==> src/rtl/fm_sb_pkg.sv <==
// Shared types and defaults for the spy-buffer monitor slice: freeze FSM states,
// word-count constants and the clear-select width helper.
package fm_sb_pkg;
  localparam int SB_N_DEF       = 128;
  localparam int AXI_DW_DEF     = 32;
  localparam int SB_WORDS       = SB_N_DEF / AXI_DW_DEF;
  localparam int FREEZE_TMO_DEF = 4096;

  typedef enum logic [1:0] {
    FM_IDLE     = 2'd0,
    FM_FREEZING = 2'd1,
    FM_FROZEN   = 2'd2,
    FM_TIMEOUT  = 2'd3
  } freeze_state_e;

  // A single clear-word still needs a one-bit select port.
  function automatic int sel_w(input int words);
    return (words > 1) ? $clog2(words) : 1;
  endfunction
endpackage

==> src/rtl/fm_sb_mon_if.sv <==
// SB array status wires and FM_MON register fields seen by the monitor.
// master = SB array / register side, slave = the monitor itself.
interface fm_sb_mon_if
  import fm_sb_pkg::*;
#(
  parameter int SB_N   = SB_WORDS * AXI_DW_DEF,
  parameter int AXI_DW = AXI_DW_DEF,
  parameter int TMO_W  = 16
);
  localparam int SEL_W = sel_w(SB_N / AXI_DW);

  logic [SB_N-1:0]   freeze_req;
  logic              init_spy_mem;
  logic [SB_N-1:0]   sb_frozen;
  logic [SB_N-1:0]   sb_init_done;
  logic [SB_N-1:0]   sb_overflow;
  logic [SB_N-1:0]   sb_pb_done;
  logic              clr_stb;
  logic [SEL_W-1:0]  clr_sel;
  logic [AXI_DW-1:0] clr_mask;

  logic [1:0]        freeze_state;
  logic [TMO_W-1:0]  freeze_latency;
  logic [SB_N-1:0]   freeze_missing;
  logic              init_busy;
  logic              init_done;
  logic [SB_N-1:0]   ovf_sticky;
  logic [SB_N-1:0]   pb_done_sticky;
  logic [15:0]       ovf_count;

  modport master (
    output freeze_req, init_spy_mem, sb_frozen, sb_init_done, sb_overflow,
           sb_pb_done, clr_stb, clr_sel, clr_mask,
    input  freeze_state, freeze_latency, freeze_missing, init_busy, init_done,
           ovf_sticky, pb_done_sticky, ovf_count
  );

  modport slave (
    input  freeze_req, init_spy_mem, sb_frozen, sb_init_done, sb_overflow,
           sb_pb_done, clr_stb, clr_sel, clr_mask,
    output freeze_state, freeze_latency, freeze_missing, init_busy, init_done,
           ovf_sticky, pb_done_sticky, ovf_count
  );
endinterface

==> src/rtl/fm_sb_sticky_word.sv <==
// One register word of sticky event bits; a set in the same cycle as a masked
// clear keeps the bit set so no event is lost.
module fm_sb_sticky_word #(
  parameter int W = 32
)(
  input  logic         clk,
  input  logic         rst_n,
  input  logic [W-1:0] set_vec,
  input  logic         clr,
  input  logic [W-1:0] mask,
  output logic [W-1:0] q
);
  always_ff @(posedge clk or negedge rst_n) begin
    if (!rst_n) q <= '0;
    else        q <= (clr ? (q & ~mask) : q) | set_vec;
  end
endmodule

==> src/rtl/fm_sb_mon.sv <==
// Return-path monitor for the spy-buffer array: freeze handshake FSM with
// timeout/latency, init-memory tracker, sticky overflow/playback bits, overflow count.
module fm_sb_mon
  import fm_sb_pkg::*;
#(
  parameter int SB_N       = SB_WORDS * AXI_DW_DEF,
  parameter int AXI_DW     = AXI_DW_DEF,
  parameter int TMO_W      = 16,
  parameter int FREEZE_TMO = FREEZE_TMO_DEF
)(
  input logic        axi_clk,
  input logic        axi_reset_n,
  fm_sb_mon_if.slave sb
);
  localparam int WORDS = SB_N / AXI_DW;
  localparam int SEL_W = sel_w(WORDS);
  localparam logic [TMO_W-1:0] TMO_LAST = TMO_W'(FREEZE_TMO - 1);

  function automatic logic [15:0] sat_inc16(input logic [15:0] v);
    return (v == 16'hFFFF) ? v : v + 16'd1;
  endfunction

  logic [1:0] rst_sync;
  logic       rst_n;

  always_ff @(posedge axi_clk or negedge axi_reset_n) begin
    if (!axi_reset_n) rst_sync <= '0;
    else              rst_sync <= {rst_sync[0], 1'b1};
  end
  assign rst_n = rst_sync[1];

  // Stage p0: every input registered once
  logic [SB_N-1:0]   req_p0, frozen_p0, init_done_p0, ovf_p0, pb_p0;
  logic              init_p0, init_p1, clr_stb_p0;
  logic [SEL_W-1:0]  clr_sel_p0;
  logic [AXI_DW-1:0] clr_mask_p0;

  always_ff @(posedge axi_clk or negedge rst_n) begin
    if (!rst_n) begin
      req_p0       <= '0;
      frozen_p0    <= '0;
      init_done_p0 <= '0;
      ovf_p0       <= '0;
      pb_p0        <= '0;
      init_p0      <= 1'b0;
      init_p1      <= 1'b0;
      clr_stb_p0   <= 1'b0;
      clr_sel_p0   <= '0;
      clr_mask_p0  <= '0;
    end else begin
      req_p0       <= sb.freeze_req;
      frozen_p0    <= sb.sb_frozen;
      init_done_p0 <= sb.sb_init_done;
      ovf_p0       <= sb.sb_overflow;
      pb_p0        <= sb.sb_pb_done;
      init_p0      <= sb.init_spy_mem;
      init_p1      <= init_p0;
      clr_stb_p0   <= sb.clr_stb;
      clr_sel_p0   <= sb.clr_sel;
      clr_mask_p0  <= sb.clr_mask;
    end
  end

  // Stage p1: status registers driving the monitor fields
  freeze_state_e    state_q, state_d;
  logic [TMO_W-1:0] cnt_q, cnt_d, lat_q, lat_d;
  logic [SB_N-1:0]  miss_q, miss_d;
  logic             all_acked;

  assign all_acked = (frozen_p0 & req_p0) == req_p0;

  always_ff @(posedge axi_clk or negedge rst_n) begin
    if (!rst_n) begin
      state_q <= FM_IDLE;
      cnt_q   <= '0;
      lat_q   <= '0;
      miss_q  <= '0;
    end else begin
      state_q <= state_d;
      cnt_q   <= cnt_d;
      lat_q   <= lat_d;
      miss_q  <= miss_d;
    end
  end

  always_comb begin
    state_d = state_q;
    cnt_d   = cnt_q;
    lat_d   = lat_q;
    miss_d  = miss_q;
    if (req_p0 == '0) begin
      state_d = FM_IDLE;
    end else begin
      case (state_q)
        FM_IDLE: begin
          state_d = FM_FREEZING;
          cnt_d   = '0;
          miss_d  = '0;
        end
        FM_FREEZING: begin
          cnt_d = cnt_q + TMO_W'(1);
          if (all_acked) begin
            state_d = FM_FROZEN;
            lat_d   = cnt_q;
          end else if (cnt_q == TMO_LAST) begin
            state_d = FM_TIMEOUT;
            miss_d  = req_p0 & ~frozen_p0;
            lat_d   = '1;
          end
        end
        // A lost ack resumes counting where the last freeze finished.
        FM_FROZEN: begin
          if (!all_acked) begin
            state_d = FM_FREEZING;
            cnt_d   = lat_q;
          end
        end
        FM_TIMEOUT: begin
          if (all_acked) state_d = FM_FROZEN;
        end
        default: state_d = FM_IDLE;
      endcase
    end
  end

  logic busy_q, done_q, init_rise, done_clr;

  assign init_rise = init_p0 & ~init_p1;
  // init_done shares the clear bit with ovf_sticky[AXI_DW-1] of word 0.
  assign done_clr  = clr_stb_p0 && (clr_sel_p0 == '0) && clr_mask_p0[AXI_DW-1];

  always_ff @(posedge axi_clk or negedge rst_n) begin
    if (!rst_n) begin
      busy_q <= 1'b0;
      done_q <= 1'b0;
    end else begin
      if (done_clr) done_q <= 1'b0;
      if (busy_q) begin
        if (&init_done_p0) begin
          busy_q <= 1'b0;
          done_q <= 1'b1;
        end
      end else if (init_rise) begin
        busy_q <= 1'b1;
        done_q <= 1'b0;
      end
    end
  end

  logic [SB_N-1:0] ovf_q, pb_q;

  for (genvar w = 0; w < WORDS; w++) begin : g_word
    logic clr_w;
    assign clr_w = clr_stb_p0 && (clr_sel_p0 == SEL_W'(w));

    fm_sb_sticky_word #(.W(AXI_DW)) u_ovf (
      .clk(axi_clk), .rst_n(rst_n), .set_vec(ovf_p0[w*AXI_DW +: AXI_DW]),
      .clr(clr_w), .mask(clr_mask_p0), .q(ovf_q[w*AXI_DW +: AXI_DW])
    );
    fm_sb_sticky_word #(.W(AXI_DW)) u_pb (
      .clk(axi_clk), .rst_n(rst_n), .set_vec(pb_p0[w*AXI_DW +: AXI_DW]),
      .clr(clr_w), .mask(clr_mask_p0), .q(pb_q[w*AXI_DW +: AXI_DW])
    );
  end

  logic [15:0] ovf_cnt_q;
  logic        ovf_any, full_clr;

  assign ovf_any  = |ovf_p0;
  assign full_clr = clr_stb_p0 && (&clr_mask_p0);

  always_ff @(posedge axi_clk or negedge rst_n) begin
    if (!rst_n)       ovf_cnt_q <= '0;
    else if (full_clr) ovf_cnt_q <= ovf_any ? 16'd1 : 16'd0;
    else if (ovf_any) ovf_cnt_q <= sat_inc16(ovf_cnt_q);
  end

  assign sb.freeze_state   = state_q;
  assign sb.freeze_latency = lat_q;
  assign sb.freeze_missing = miss_q;
  assign sb.init_busy      = busy_q;
  assign sb.init_done      = done_q;
  assign sb.ovf_sticky     = ovf_q;
  assign sb.pb_done_sticky = pb_q;
  assign sb.ovf_count      = ovf_cnt_q;
endmodule

==> src/flat_wrapper.sv <==
// flat-port wrapper written by rule: the top's interface ports become plain ports
module fm_sb_mon_flat import fm_sb_pkg::*;
#(
  parameter int SB_N       = SB_WORDS * AXI_DW_DEF,
  parameter int AXI_DW     = AXI_DW_DEF,
  parameter int TMO_W      = 16,
  parameter int FREEZE_TMO = FREEZE_TMO_DEF
)
  (axi_clk, axi_reset_n, sb_freeze_req, sb_init_spy_mem, sb_sb_frozen, sb_sb_init_done, sb_sb_overflow, sb_sb_pb_done, sb_clr_stb, sb_clr_sel, sb_clr_mask, sb_freeze_state, sb_freeze_latency, sb_freeze_missing, sb_init_busy, sb_init_done, sb_ovf_sticky, sb_pb_done_sticky, sb_ovf_count);
  fm_sb_mon_if #(.SB_N(SB_N), .AXI_DW(AXI_DW), .TMO_W(TMO_W)) sb_i ();
  input logic axi_clk;
  input logic axi_reset_n;
  input wire logic [$bits(sb_i.freeze_req)-1:0] sb_freeze_req;
  input wire logic [$bits(sb_i.init_spy_mem)-1:0] sb_init_spy_mem;
  input wire logic [$bits(sb_i.sb_frozen)-1:0] sb_sb_frozen;
  input wire logic [$bits(sb_i.sb_init_done)-1:0] sb_sb_init_done;
  input wire logic [$bits(sb_i.sb_overflow)-1:0] sb_sb_overflow;
  input wire logic [$bits(sb_i.sb_pb_done)-1:0] sb_sb_pb_done;
  input wire logic [$bits(sb_i.clr_stb)-1:0] sb_clr_stb;
  input wire logic [$bits(sb_i.clr_sel)-1:0] sb_clr_sel;
  input wire logic [$bits(sb_i.clr_mask)-1:0] sb_clr_mask;
  output wire logic [$bits(sb_i.freeze_state)-1:0] sb_freeze_state;
  output wire logic [$bits(sb_i.freeze_latency)-1:0] sb_freeze_latency;
  output wire logic [$bits(sb_i.freeze_missing)-1:0] sb_freeze_missing;
  output wire logic [$bits(sb_i.init_busy)-1:0] sb_init_busy;
  output wire logic [$bits(sb_i.init_done)-1:0] sb_init_done;
  output wire logic [$bits(sb_i.ovf_sticky)-1:0] sb_ovf_sticky;
  output wire logic [$bits(sb_i.pb_done_sticky)-1:0] sb_pb_done_sticky;
  output wire logic [$bits(sb_i.ovf_count)-1:0] sb_ovf_count;
  assign sb_i.freeze_req = sb_freeze_req;
  assign sb_i.init_spy_mem = sb_init_spy_mem;
  assign sb_i.sb_frozen = sb_sb_frozen;
  assign sb_i.sb_init_done = sb_sb_init_done;
  assign sb_i.sb_overflow = sb_sb_overflow;
  assign sb_i.sb_pb_done = sb_sb_pb_done;
  assign sb_i.clr_stb = sb_clr_stb;
  assign sb_i.clr_sel = sb_clr_sel;
  assign sb_i.clr_mask = sb_clr_mask;
  assign sb_freeze_state = sb_i.freeze_state;
  assign sb_freeze_latency = sb_i.freeze_latency;
  assign sb_freeze_missing = sb_i.freeze_missing;
  assign sb_init_busy = sb_i.init_busy;
  assign sb_init_done = sb_i.init_done;
  assign sb_ovf_sticky = sb_i.ovf_sticky;
  assign sb_pb_done_sticky = sb_i.pb_done_sticky;
  assign sb_ovf_count = sb_i.ovf_count;
  fm_sb_mon #(.SB_N(SB_N), .AXI_DW(AXI_DW), .TMO_W(TMO_W), .FREEZE_TMO(FREEZE_TMO)) u_core (.axi_clk(axi_clk), .axi_reset_n(axi_reset_n), .sb(sb_i));
endmodule
==> config.mk <==
export PLATFORM = ihp-sg13g2
export DESIGN_NAME = fm_sb_mon_flat
export DESIGN_NICKNAME = d
export VERILOG_FILES = /design/src/rtl/fm_sb_pkg.sv /design/src/rtl/fm_sb_mon_if.sv /design/src/rtl/fm_sb_sticky_word.sv /design/src/rtl/fm_sb_mon.sv /design/src/flat_wrapper.sv
export SDC_FILE = /design/constraint.sdc
export NUM_CORES = 1
export LEC_CHECK = 0
export BUFFER_PORTS_ARGS = -buffer_cell sg13g2_buf_2
export CAP_MARGIN = 10
export CORE_UTILIZATION = 51
export DETAILED_ROUTE_END_ITERATION = 16
export MAX_ROUTING_LAYER = Metal4
export PLACE_DENSITY_LB_ADDON = 0.15
export SYNTH_ARGS = -nofsm -noshare
export SYNTH_HDL_FRONTEND = slang
export SYNTH_SLANG_ARGS = --single-unit
==> constraint.sdc <==
create_clock -name axi_clk -period 24.2 [get_ports axi_clk]
set_input_delay 2.42 -clock axi_clk [delete_from_list [all_inputs] [get_ports axi_clk]]
set_output_delay 2.42 -clock axi_clk [all_outputs]
set_load 0.02 [all_outputs]
==> results of run 1 <==
-- cell type report --
class | instances | area [µm²]
sequential | 1115 | 54620
fill | 5830 | 46430
multi-input combinational | 1174 | 12090
timing repair buffer | 1367 | 11910
clock buffer | 202 | 9163
inverter | 170 | 927.2
tie | 1 | 7.258
antenna | 1 | 5.443
-- Yosys cell counts --
master	instances
a21o_1	262
a21oi_1	14
a21oi_2	3
a221oi_1	3
a22oi_1	32
and2_1	8
and3_1	3
and4_1	3
buf_1	78
buf_16	12
buf_2	11
buf_4	5
buf_8	23
dfrbpq_1	1115
inv_1	169
inv_2	1
mux2_1	3
nand2_1	154
nand2_2	1
nand2b_1	6
nand3_1	146
nand3b_1	1
nand4_1	72
nor2_1	29
nor2_2	1
nor2b_1	127
nor2b_2	2
nor3_1	14
nor3_2	1
nor4_1	93
nor4_2	21
o21ai_1	156
or2_1	2
or4_1	4
tiehi	1
xnor2_1	4
xor2_1	9
-- critical path: stages (launching register included) --
cell,delay (ns)
dfrbpq_1,0.22
nor4_1,0.31
nand4_1,0.44
nor4_2,0.37
and2_1,0.26
or2_1,0.15
a21oi_2,0.08
buf_1,0.18
buf_1,0.16
buf_1,0.17
buf_1,0.17
buf_1,0.18
buf_1,0.18
buf_1,0.18
o21ai_1,0.12
-- through the flow --
stage / utilization (%) / hold WS (ns) / setup WS, ns / cell area (µm²)
global route: 65.65 / 0.1949 / 20.63 / 88730
CTS: 65.64 / 0.1952 / 20.86 / 88730
global placement: 58.86 / 0.1869 / 21.08 / 79560
detailed placement: 58.86 / 0.1888 / 20.98 / 79560
floorplan: - / 0.1836 / 5.215 / 69480
finish: 65.65 / 0.1940 / 20.85 / 88730
-- layer usage --
layer   global-route usage, %  routed length (µm)
Metal2                  36.11               99830
Metal3                  24.77               90160
Metal4                 0.5286                6481
Metal5                      -                   0
-- state kept, by name, summed over array words and instances (netlist names) --
register	flops
u_core.g_word.u_pb.q	128
u_core.pb_p0	128
u_core.req_p0	128
u_core.g_word.u_ovf.q	128
u_core.clr_stb_p0	1
u_core.clr_sel_p0	2
u_core.sb.freeze_latency	16
u_core.sb.init_done	1
u_core.init_done_p0	128
u_core.sb.init_busy	1
u_core.frozen_p0	128
u_core.ovf_p0	128
u_core.rst_sync	2
u_core.sb.ovf_count	16
u_core.sb.freeze_missing	128
u_core.init_p1	1
u_core.init_p0	1
u_core.clr_mask_p0	32
u_core.sb.freeze_state	2
u_core.cnt_q	16
-- worst max path at each step --
stage,from,to
after floorplan,u_core.rst_sync[1],u_core.clr_mask_p0[0]
after global placement,u_core.req_p0[73],u_core.sb.freeze_missing[126]
after detailed placement,u_core.req_p0[73],u_core.sb.freeze_missing[98]
after CTS,u_core.sb.freeze_state[0],sb_freeze_state[0]
after global routing,u_core.req_p0[73],u_core.sb.freeze_missing[98]
final,u_core.req_p0[73],u_core.sb.freeze_missing[98]
-- report_power, final --
group	total [µW]	switching (µW)	internal, µW
Combinational	125	72.4	52.5
Sequential	2490	24.5	2470
Clock	1780	567	1210
Total	4400	664	3740
-- kinds of logic after synthesis --
kind of cell / Yosys count / share of synthesized area [%]
AO/OA/AOI/OAI: 470 / 7.634
multiplexers: 3 / 0.07835
AND/OR/NAND/NOR: 688 / 9.422
flip-flops: 1115 / 78.62
buffers and inverters: 299 / 3.962
XOR/XNOR: 13 / 0.2716
other: 1 / 0.01045
==> results.ini, run 1 <==
[synth]
synth_cell_types=37
synth_area_leaders=dfrbpq_1, a21o_1, o21ai_1
ys_seq_area_share_pct=78.62
netlist_instances=2589
yosys.area.top_type=dfrbpq_1
yosysWarningCount=1
syn_area_per_cell_um2=26.84
netlist_area_um2=69480
synth_seq_cells=1115
synth_nets=3267
synth_top_area_share_pct=78.62

[floorplan]
core-area_um2=135200
die_h_um=404.1
design.portCount=1098
taps=0
fp.dieArea_um2=163300
die_w_um=404.1
initial_core_util_pct=51.40
rows=97

[min_path]
hp-start=u_core.rst_sync[0]
hold_end=u_core.rst_sync[1]
min_path_cells=0
hold_path.class=flip-flop to flip-flop

[detailed_routing]
vias=26980
drt_pass1_iterations=5
avgRoutedWirePerCell_um=48.75
viasPerCell=6.695
drc=0
finalWirelength_um=196500
drtIter0Drc=2037
ant_nets=0

[clock_tree]
worstSkewPairLatency_ns=0.42
ctsResizeCount=0
cts-root-buf=buf_16
htree_levels=5
numCtsBuffers=189
clkSlewWorstSetupHoldPaths_ns=0.02
clockBufferDepth=4
postCtsHoldBufs=0
cts_setup_buffers=0
cts_num_sinks=1115
cts_tree=built

[worst_setup_path]
reg2reg_from=u_core.req_p0[73]
cp-end-kind=flip-flop
critPathArrivalTime_ns=3.62
crit_required_ns=24.46
rr_worst_depth=14
crit_type=flip-flop to flip-flop
path_max_fanout=8
cp-start-kind=flip-flop
reg2reg_to=u_core.sb.freeze_missing[98]
r2r_setup_slack_ns=20.85

[sta]
slew_viol_final=0
period_share_pct=13.86
min_period_ns=3.354
hold_viol_final=0
setup_viol=0
finalSetupTns_ns=0
clock_skew_ns=0.03997
relSlewSlack_pct=70.38
rsz0062_at_grt=no
worst_pin_slew_ns=0.7426
fmax_mhz=298.2
drv_fanout=1

[global_routing]
grt_pass1_vias=28200
track_usage_pct=20.81
grt_max_degree=17
antenna_found_initial=1
overflow=0
grt_pass1_wl_um=269300

[finish]
mostFrequentLayoutCell=dfrbpq_1
nNetsFinal=4696
layout-drive-gt1-share_pct=32.99
final_cells=4030
final_cell_mix=dfrbpq_1, buf_2, buf_1
area_growth_pct=27.71

[placed_design]
dp_cells=3827
dp_hpwl_um=164200
gp_congestion=0.8433
io_buffer_count=1097

[pwr]
leakagePower_uw=3.687
p_total_uw=4403
cellPowerDensity_nw_per_um2=49.62
ir_drop_mv=0.8983

[outcome]
violations=fanout limit
outcome=finished, violations left

[flow_run]
cap_violations=0

Power figures use the tool's default switching activity.
==> inputs of run 2 (changes only) <==
==> constraint.sdc (replaced) <==
create_clock -name axi_clk -period 3.5 [get_ports axi_clk]
set_input_delay 0.35 -clock axi_clk [delete_from_list [all_inputs] [get_ports axi_clk]]
set_output_delay 0.35 -clock axi_clk [all_outputs]
set_load 0.02 [all_outputs]
==> results.ini, run 2 (synthesized netlist as in run 1, its figures left out) <==
[detailed_routing]
drt_pass1_iterations=5
metal3WireLength_um=94670
drc=0
wl_metal4_um=12940
wl_metal2_um=115000
ant_nets=0
vias=31430
finalWirelength_um=222600
viasPerCell=6.702
drtIter0Drc=2528
avgRoutedWirePerCell_um=47.46

[global_routing]
grt_max_degree=17
track_usage_pct=23.34
antenna_found_initial=0
grt_pass1_wl_um=304700
overflow=0
grt_pass1_vias=31540

[placed_design]
dp_cells=3843
gp_congestion=0.8591
placed_area_um2=79720
dp_hpwl_um=164700
io_buffer_count=1097

[finish]
area_growth_pct=43.09
mostFrequentLayoutCell=dfrbpq_1
final_cell_mix=dfrbpq_1, buf_2, dlygate4sd3_1
fin_area_um2=99410
nNetsFinal=5357
fin_util_pct=73.55
fillers=4838
antenna_cells=0
final_cells=4690
layout-drive-gt1-share_pct=28.44

[worst_setup_path]
critPathArrivalTime_ns=2.89
cp-end-kind=flip-flop
path_max_fanout=8
slowest_stage=nand4_1
cp-start-kind=flip-flop
reg2reg_from=u_core.ovf_p0[59]
crit_type=flip-flop to flip-flop
crit_required_ns=3.78
reg2reg_to=u_core.sb.ovf_count[7]
crit_chain=nor4_1 > nand4_1 > nor4_1 > a22oi_1 > buf_1 > nand4_1 > xor2_1 > nor2_1
r2r_setup_slack_ns=0.89
rr_worst_depth=8
cpPeakStageDelay_ns=0.62

[clock_tree]
clockBufferDepth=4
cts-root-buf=buf_16
cts_num_sinks=1115
ctsResizeCount=0
numCtsBuffers=189
cts_tree=built
htree_levels=5
worstSkewPairLatency_ns=0.41
clkSlewWorstSetupHoldPaths_ns=0.02

[min_path]
hold_path.class=input port to flip-flop
min_path_cells=1
hold_end=u_core.req_p0[71]
hp-start=sb_freeze_req[71]

[floorplan]
core-area_um2=135200
initial_core_util_pct=51.40
die_h_um=404.1
die_w_um=404.1
fp.dieArea_um2=163300
taps=0
design.portCount=1098
rows=97

[sta]
hold_viol_final=0
clock_skew_ns=0.01391
period_share_pct=74.58
relSlewSlack_pct=74.20
min_period_ns=2.610
rsz0062_at_grt=no
drv_fanout=1
fmax_mhz=383.1
worst_pin_slew_ns=0.6469
setup_viol=0
slew_viol_final=0

[pwr]
p_total_uw=31130
leakagePower_uw=3.301
ir_drop_mv=7.128
cellPowerDensity_nw_per_um2=313.1

[outcome]
violations=fanout limit
outcome=finished, violations left

[flow_run]
cap_violations=0

-- run 2: cell count changes in the layout (fill, tap and decap cells not counted), sizes merged --
cell         before   now
dlygate4sd3       0   645
antennanp         1     0
buf            1569  1585
-- run 2: layout make-up --
| class | instances | area [µm²] | area share (%) |
|---|---|---|---|
| sequential | 1115 | 54620 | 54.95 |
| timing repair buffer | 2028 | 22600 | 22.73 |
| multi-input combinational | 1174 | 12090 | 12.17 |
| clock buffer | 202 | 9163 | 9.217 |
| inverter | 170 | 927.2 | 0.9326 |
| tie | 1 | 7.258 | 0.007300 |
-- run 2: repair_timing --
item | CTS | global route
setup buffers | 0 | 0
hold buffers | 631 | 14
endpoints found under the hold margin | 631 | 14
-- run 2: critical path: cells and delay by family, from the launching register on --
| family | cells | cell delay (ns) |
|---|---|---|
| XOR/XNOR | 1 | 0.13 |
| flip-flops | 1 | 0.18 |
| AO/OA/AOI/OAI | 1 | 0.39 |
| buffers and inverters | 1 | 0.20 |
| AND/OR/NAND/NOR | 5 | 1.58 |
-- run 2: where the power goes --
group          internal, µW  switching (µW)
registers             17100             187
logic                   752             638
clock network          8390            4080
total                 26200            4910
-- run 2: per-stage QoR --
stage,hold slack (ns),worst slack [ns],TNS (ns)
final,0.05857,0.8898,0
after global routing,0.0006767,0.6940,0
after CTS,0.00007955,0.9426,0
after detailed placement,0.1908,1.004,0
after global placement,0.1870,1.110,0
after floorplan,0.1836,-6.231,-6935.12
-- run 2: how the worst max path moves through the flow --
stage	slack, ns	end	start
finish	0.89	u_core.sb.ovf_count[7]	u_core.ovf_p0[59]
global route	0.69	u_core.sb.ovf_count[7]	u_core.ovf_p0[59]
floorplan	-6.23	u_core.clr_mask_p0[0]	u_core.rst_sync[1]
CTS	0.94	u_core.sb.ovf_count[7]	u_core.ovf_p0[59]
detailed placement	1.00	u_core.sb.ovf_count[7]	u_core.ovf_p0[23]
global placement	1.11	u_core.sb.ovf_count[7]	u_core.ovf_p0[59]
-- run 2: per-layer routing --
layer / vias up / part of all wire, % / GRT usage [%]
Metal4: 0 / 5.8 / 1.078
Metal5: - / 0 / -
Metal2: 16060 / 52 / 42.67
Metal3: 1360 / 43 / 25.67
Metal1: 14010 / - / -
==> inputs of run 3 (changes only) <==
--- a/config.mk
+++ b/config.mk
@@ -5,9 +5,10 @@
 export SDC_FILE = /design/constraint.sdc
 export NUM_CORES = 1
 export LEC_CHECK = 0
+export ABC_AREA = 1
 export BUFFER_PORTS_ARGS = -buffer_cell sg13g2_buf_2
 export CAP_MARGIN = 10
-export CORE_UTILIZATION = 51
+export CORE_UTILIZATION = 47
 export DETAILED_ROUTE_END_ITERATION = 16
 export MAX_ROUTING_LAYER = Metal4
 export PLACE_DENSITY_LB_ADDON = 0.15
==> constraint.sdc (replaced) <==
create_clock -name axi_clk -period 2.2 [get_ports axi_clk]
set_input_delay 0.22 -clock axi_clk [delete_from_list [all_inputs] [get_ports axi_clk]]
set_output_delay 0.22 -clock axi_clk [all_outputs]
set_load 0.02 [all_outputs]
==> results.ini, run 3 <==
[outcome]
outcome=finished, violations left
violations=fanout limit

[pwr]
ir_drop_mv=10.69
leakagePower_uw=4.072
pwr-share-clk_pct=39.9
p_int_uw=41840
p_comb_share_pct=4.9
p_sw_uw=7876
netSwitchingFraction_pct=15.84
cellPowerDensity_nw_per_um2=472.1
pwr-share-seq_pct=55.2

[finish]
fin_util_pct=69.06
final_cell_mix=buf_2, dfrbpq_1, dlygate4sd3_1
mostFrequentLayoutCell=buf_2
nNetsFinal=6042
final_cells=5388
fin_area_um2=105300
area_growth_pct=45.58
layout-drive-gt1-share_pct=30.73

[synth]
netlist_area_um2=72340
synth_cell_types=29
synth_top_area_share_pct=75.51
synth_area_leaders=dfrbpq_1, nand2_2, o21ai_1
synth_most_common_cell=dfrbpq_1
synthTopCellsByCount=dfrbpq_1, o21ai_1, nand2_2
ys_seq_area_share_pct=75.51
synth-main-ff-cell=dfrbpq_1
yosys.area.top_type=dfrbpq_1
netlist_instances=3037
yosysWarningCount=1
synth_seq_cells=1115
syn_area_per_cell_um2=23.82
synth_nets=3715

[detailed_routing]
avgRoutedWirePerCell_um=42.69
drt_pass1_iterations=4
ant_nets=0
viasPerCell=6.146
drc=0
finalWirelength_um=230000
vias=33120
drtIter0Drc=2227

[sta]
hold_viol_final=0
rsz0062_at_grt=yes
slew_viol_final=0
clock_skew_ns=0.01612
worst_pin_slew_ns=0.6054
fmax_mhz=473.7
drv_fanout=1
relSlewSlack_pct=75.86
period_share_pct=95.96
setup_viol=0
min_period_ns=2.111
holdWs_ns=0.1910

[floorplan]
die_w_um=427.3
core-area_um2=152500
design.portCount=1098
fp.dieArea_um2=182600
die_h_um=427.3
initial_core_util_pct=47.44
taps=0
rows=103

[clock_tree]
cts-root-buf=buf_16
clockBufferDepth=4
worstSkewPairLatency_ns=0.41
clkSlewWorstSetupHoldPaths_ns=0.03
htree_levels=5
cts_tree=built
cts_num_sinks=1115
numCtsBuffers=189

[worst_setup_path]
cp-start-kind=flip-flop
critPathArrivalTime_ns=2.39
crit_type=flip-flop to flip-flop
cp-end-kind=flip-flop
crit_required_ns=2.48
path_max_fanout=4

[min_path]
hold_path.class=flip-flop to flip-flop

[global_routing]
overflow=0
track_usage_pct=21.70
grt_pass1_wl_um=315100
grt_pass1_vias=33650
top_usage_layer=Metal2
grt_use_metal3_pct=25.42
use_metal4_pct=1.250
grt_max_degree=17
grt_use_metal2_pct=37.49
antenna_found_initial=13

[placed_design]
placed_area_um2=84490
dp_hpwl_um=169500
dp_cells=4446
gp_congestion=0.8446
io_buffer_count=1097

[flow_run]
cap_violations=0

## run 3: changes by cell type after synthesis, moves of 22 or more
cell | previous run | this run
o21ai_1 | 156 | 289
nand2b_1 | 6 | 211
nand2_2 | 1 | 243
a22oi_1 | 32 | 3
and2_1 | 8 | 130
nand2_1 | 154 | 120
nand4_1 | 72 | 50
a21o_1 | 262 | 10
inv_1 | 169 | 191
nor2_1 | 29 | 134
## run 3: logic make-up (layout without fill, tap and decap cells)
family	count (synthesis)	in the layout	synth area share (%)
simple gates	1294	1294	16.70
flops	1115	1115	75.51
compound gates	325	325	4.133
buf+inv	301	2639	3.627
other cells	1	14	0.01003
xor+xnor	1	1	0.02007
## run 3: path summary, 6_finish.rpt
path | start | to | slack, ns | cells past startpoint
setup / recovery | u_core.cnt_q[1] | u_core.cnt_q[6] | 0.09 | 25
hold / removal | u_core.rst_sync[0] | u_core.rst_sync[1] | 0.19 | 0
setup reg to reg | u_core.cnt_q[1] | u_core.cnt_q[6] | 0.09 | 25
hold reg to reg | u_core.rst_sync[0] | u_core.rst_sync[1] | 0.19 | 0
max in group asynchronous | u_core.rst_sync[1] | u_core.clr_mask_p0[28] | 0.86 | 4
min in group asynchronous | axi_reset_n | u_core.rst_sync[1] | 0.41 | 2
## run 3: what timing repair did
item | 4_1_cts | 5_1_grt
hold endpoints to repair | 678 | 0
cloned | 0 | 0
setup endpoints to repair | 125 | 92
gates resized for setup | 10 | 27
pin swaps | 1 | 10
setup buffers | 0 | 50
hold buffers | 677 | 0
## run 3: area by class of cell
type	instances	area (µm²)
repair buffers	2246	25220
clock buffers	202	9163
tie cells	1	7.258
diodes	13	70.76
fillers	6090	47180
flip-flops and latches	1115	54630
multi-input cells	1620	15190
inverters	191	1040
## run 3: worst max-delay path: stages, from the launching register on
cell and delay, ns:
dfrbpq_2 0.20, nand2_2 0.08, nor3_2 0.14, buf_1 0.10
buf_1 0.07, buf_1 0.07, buf_1 0.06, buf_1 0.06
buf_1 0.06, buf_1 0.06, buf_1 0.06, buf_1 0.06
buf_1 0.07, buf_1 0.06, buf_1 0.06, buf_1 0.06
buf_1 0.06, buf_1 0.06, buf_1 0.07, buf_1 0.07
buf_1 0.08, nand2_1 0.08, nor2_2 0.07, a21o_1 0.08
a21oi_1 0.07, a21oi_1 0.07
## run 3: metal layers
metal	wire (µm)	vias up	share of wire [%]
Metal5	0	-	0
Metal4	11390	0	5.0
Metal3	104200	1107	45
Metal2	114400	16400	50
Metal1	-	15610	-
## run 3: power by group through the flow
stage	Combinational, µW	Sequential, µW	Clock [µW]
2_1_floorplan	338	28700	0
3_3_place_gp	1570	27600	0
3_5_place_dp	1570	27600	0
4_1_cts	2370	27400	19600
5_1_grt	2590	27500	20500
6_report	2450	27400	19800
## run 3: per-stage QoR
stage / setup TNS (ns) / power (µW) / setup slack [ns]
4_1_cts: 0 / 49410 / 0.002458
3_3_place_gp: -3.998 / 29130 / -0.09092
2_1_floorplan: -8382.02 / 29060 / -7.531
5_1_grt: -0.1702 / 50550 / -0.04038
3_5_place_dp: -17.65 / 29140 / -0.2852
6_report: 0 / 49720 / 0.08878
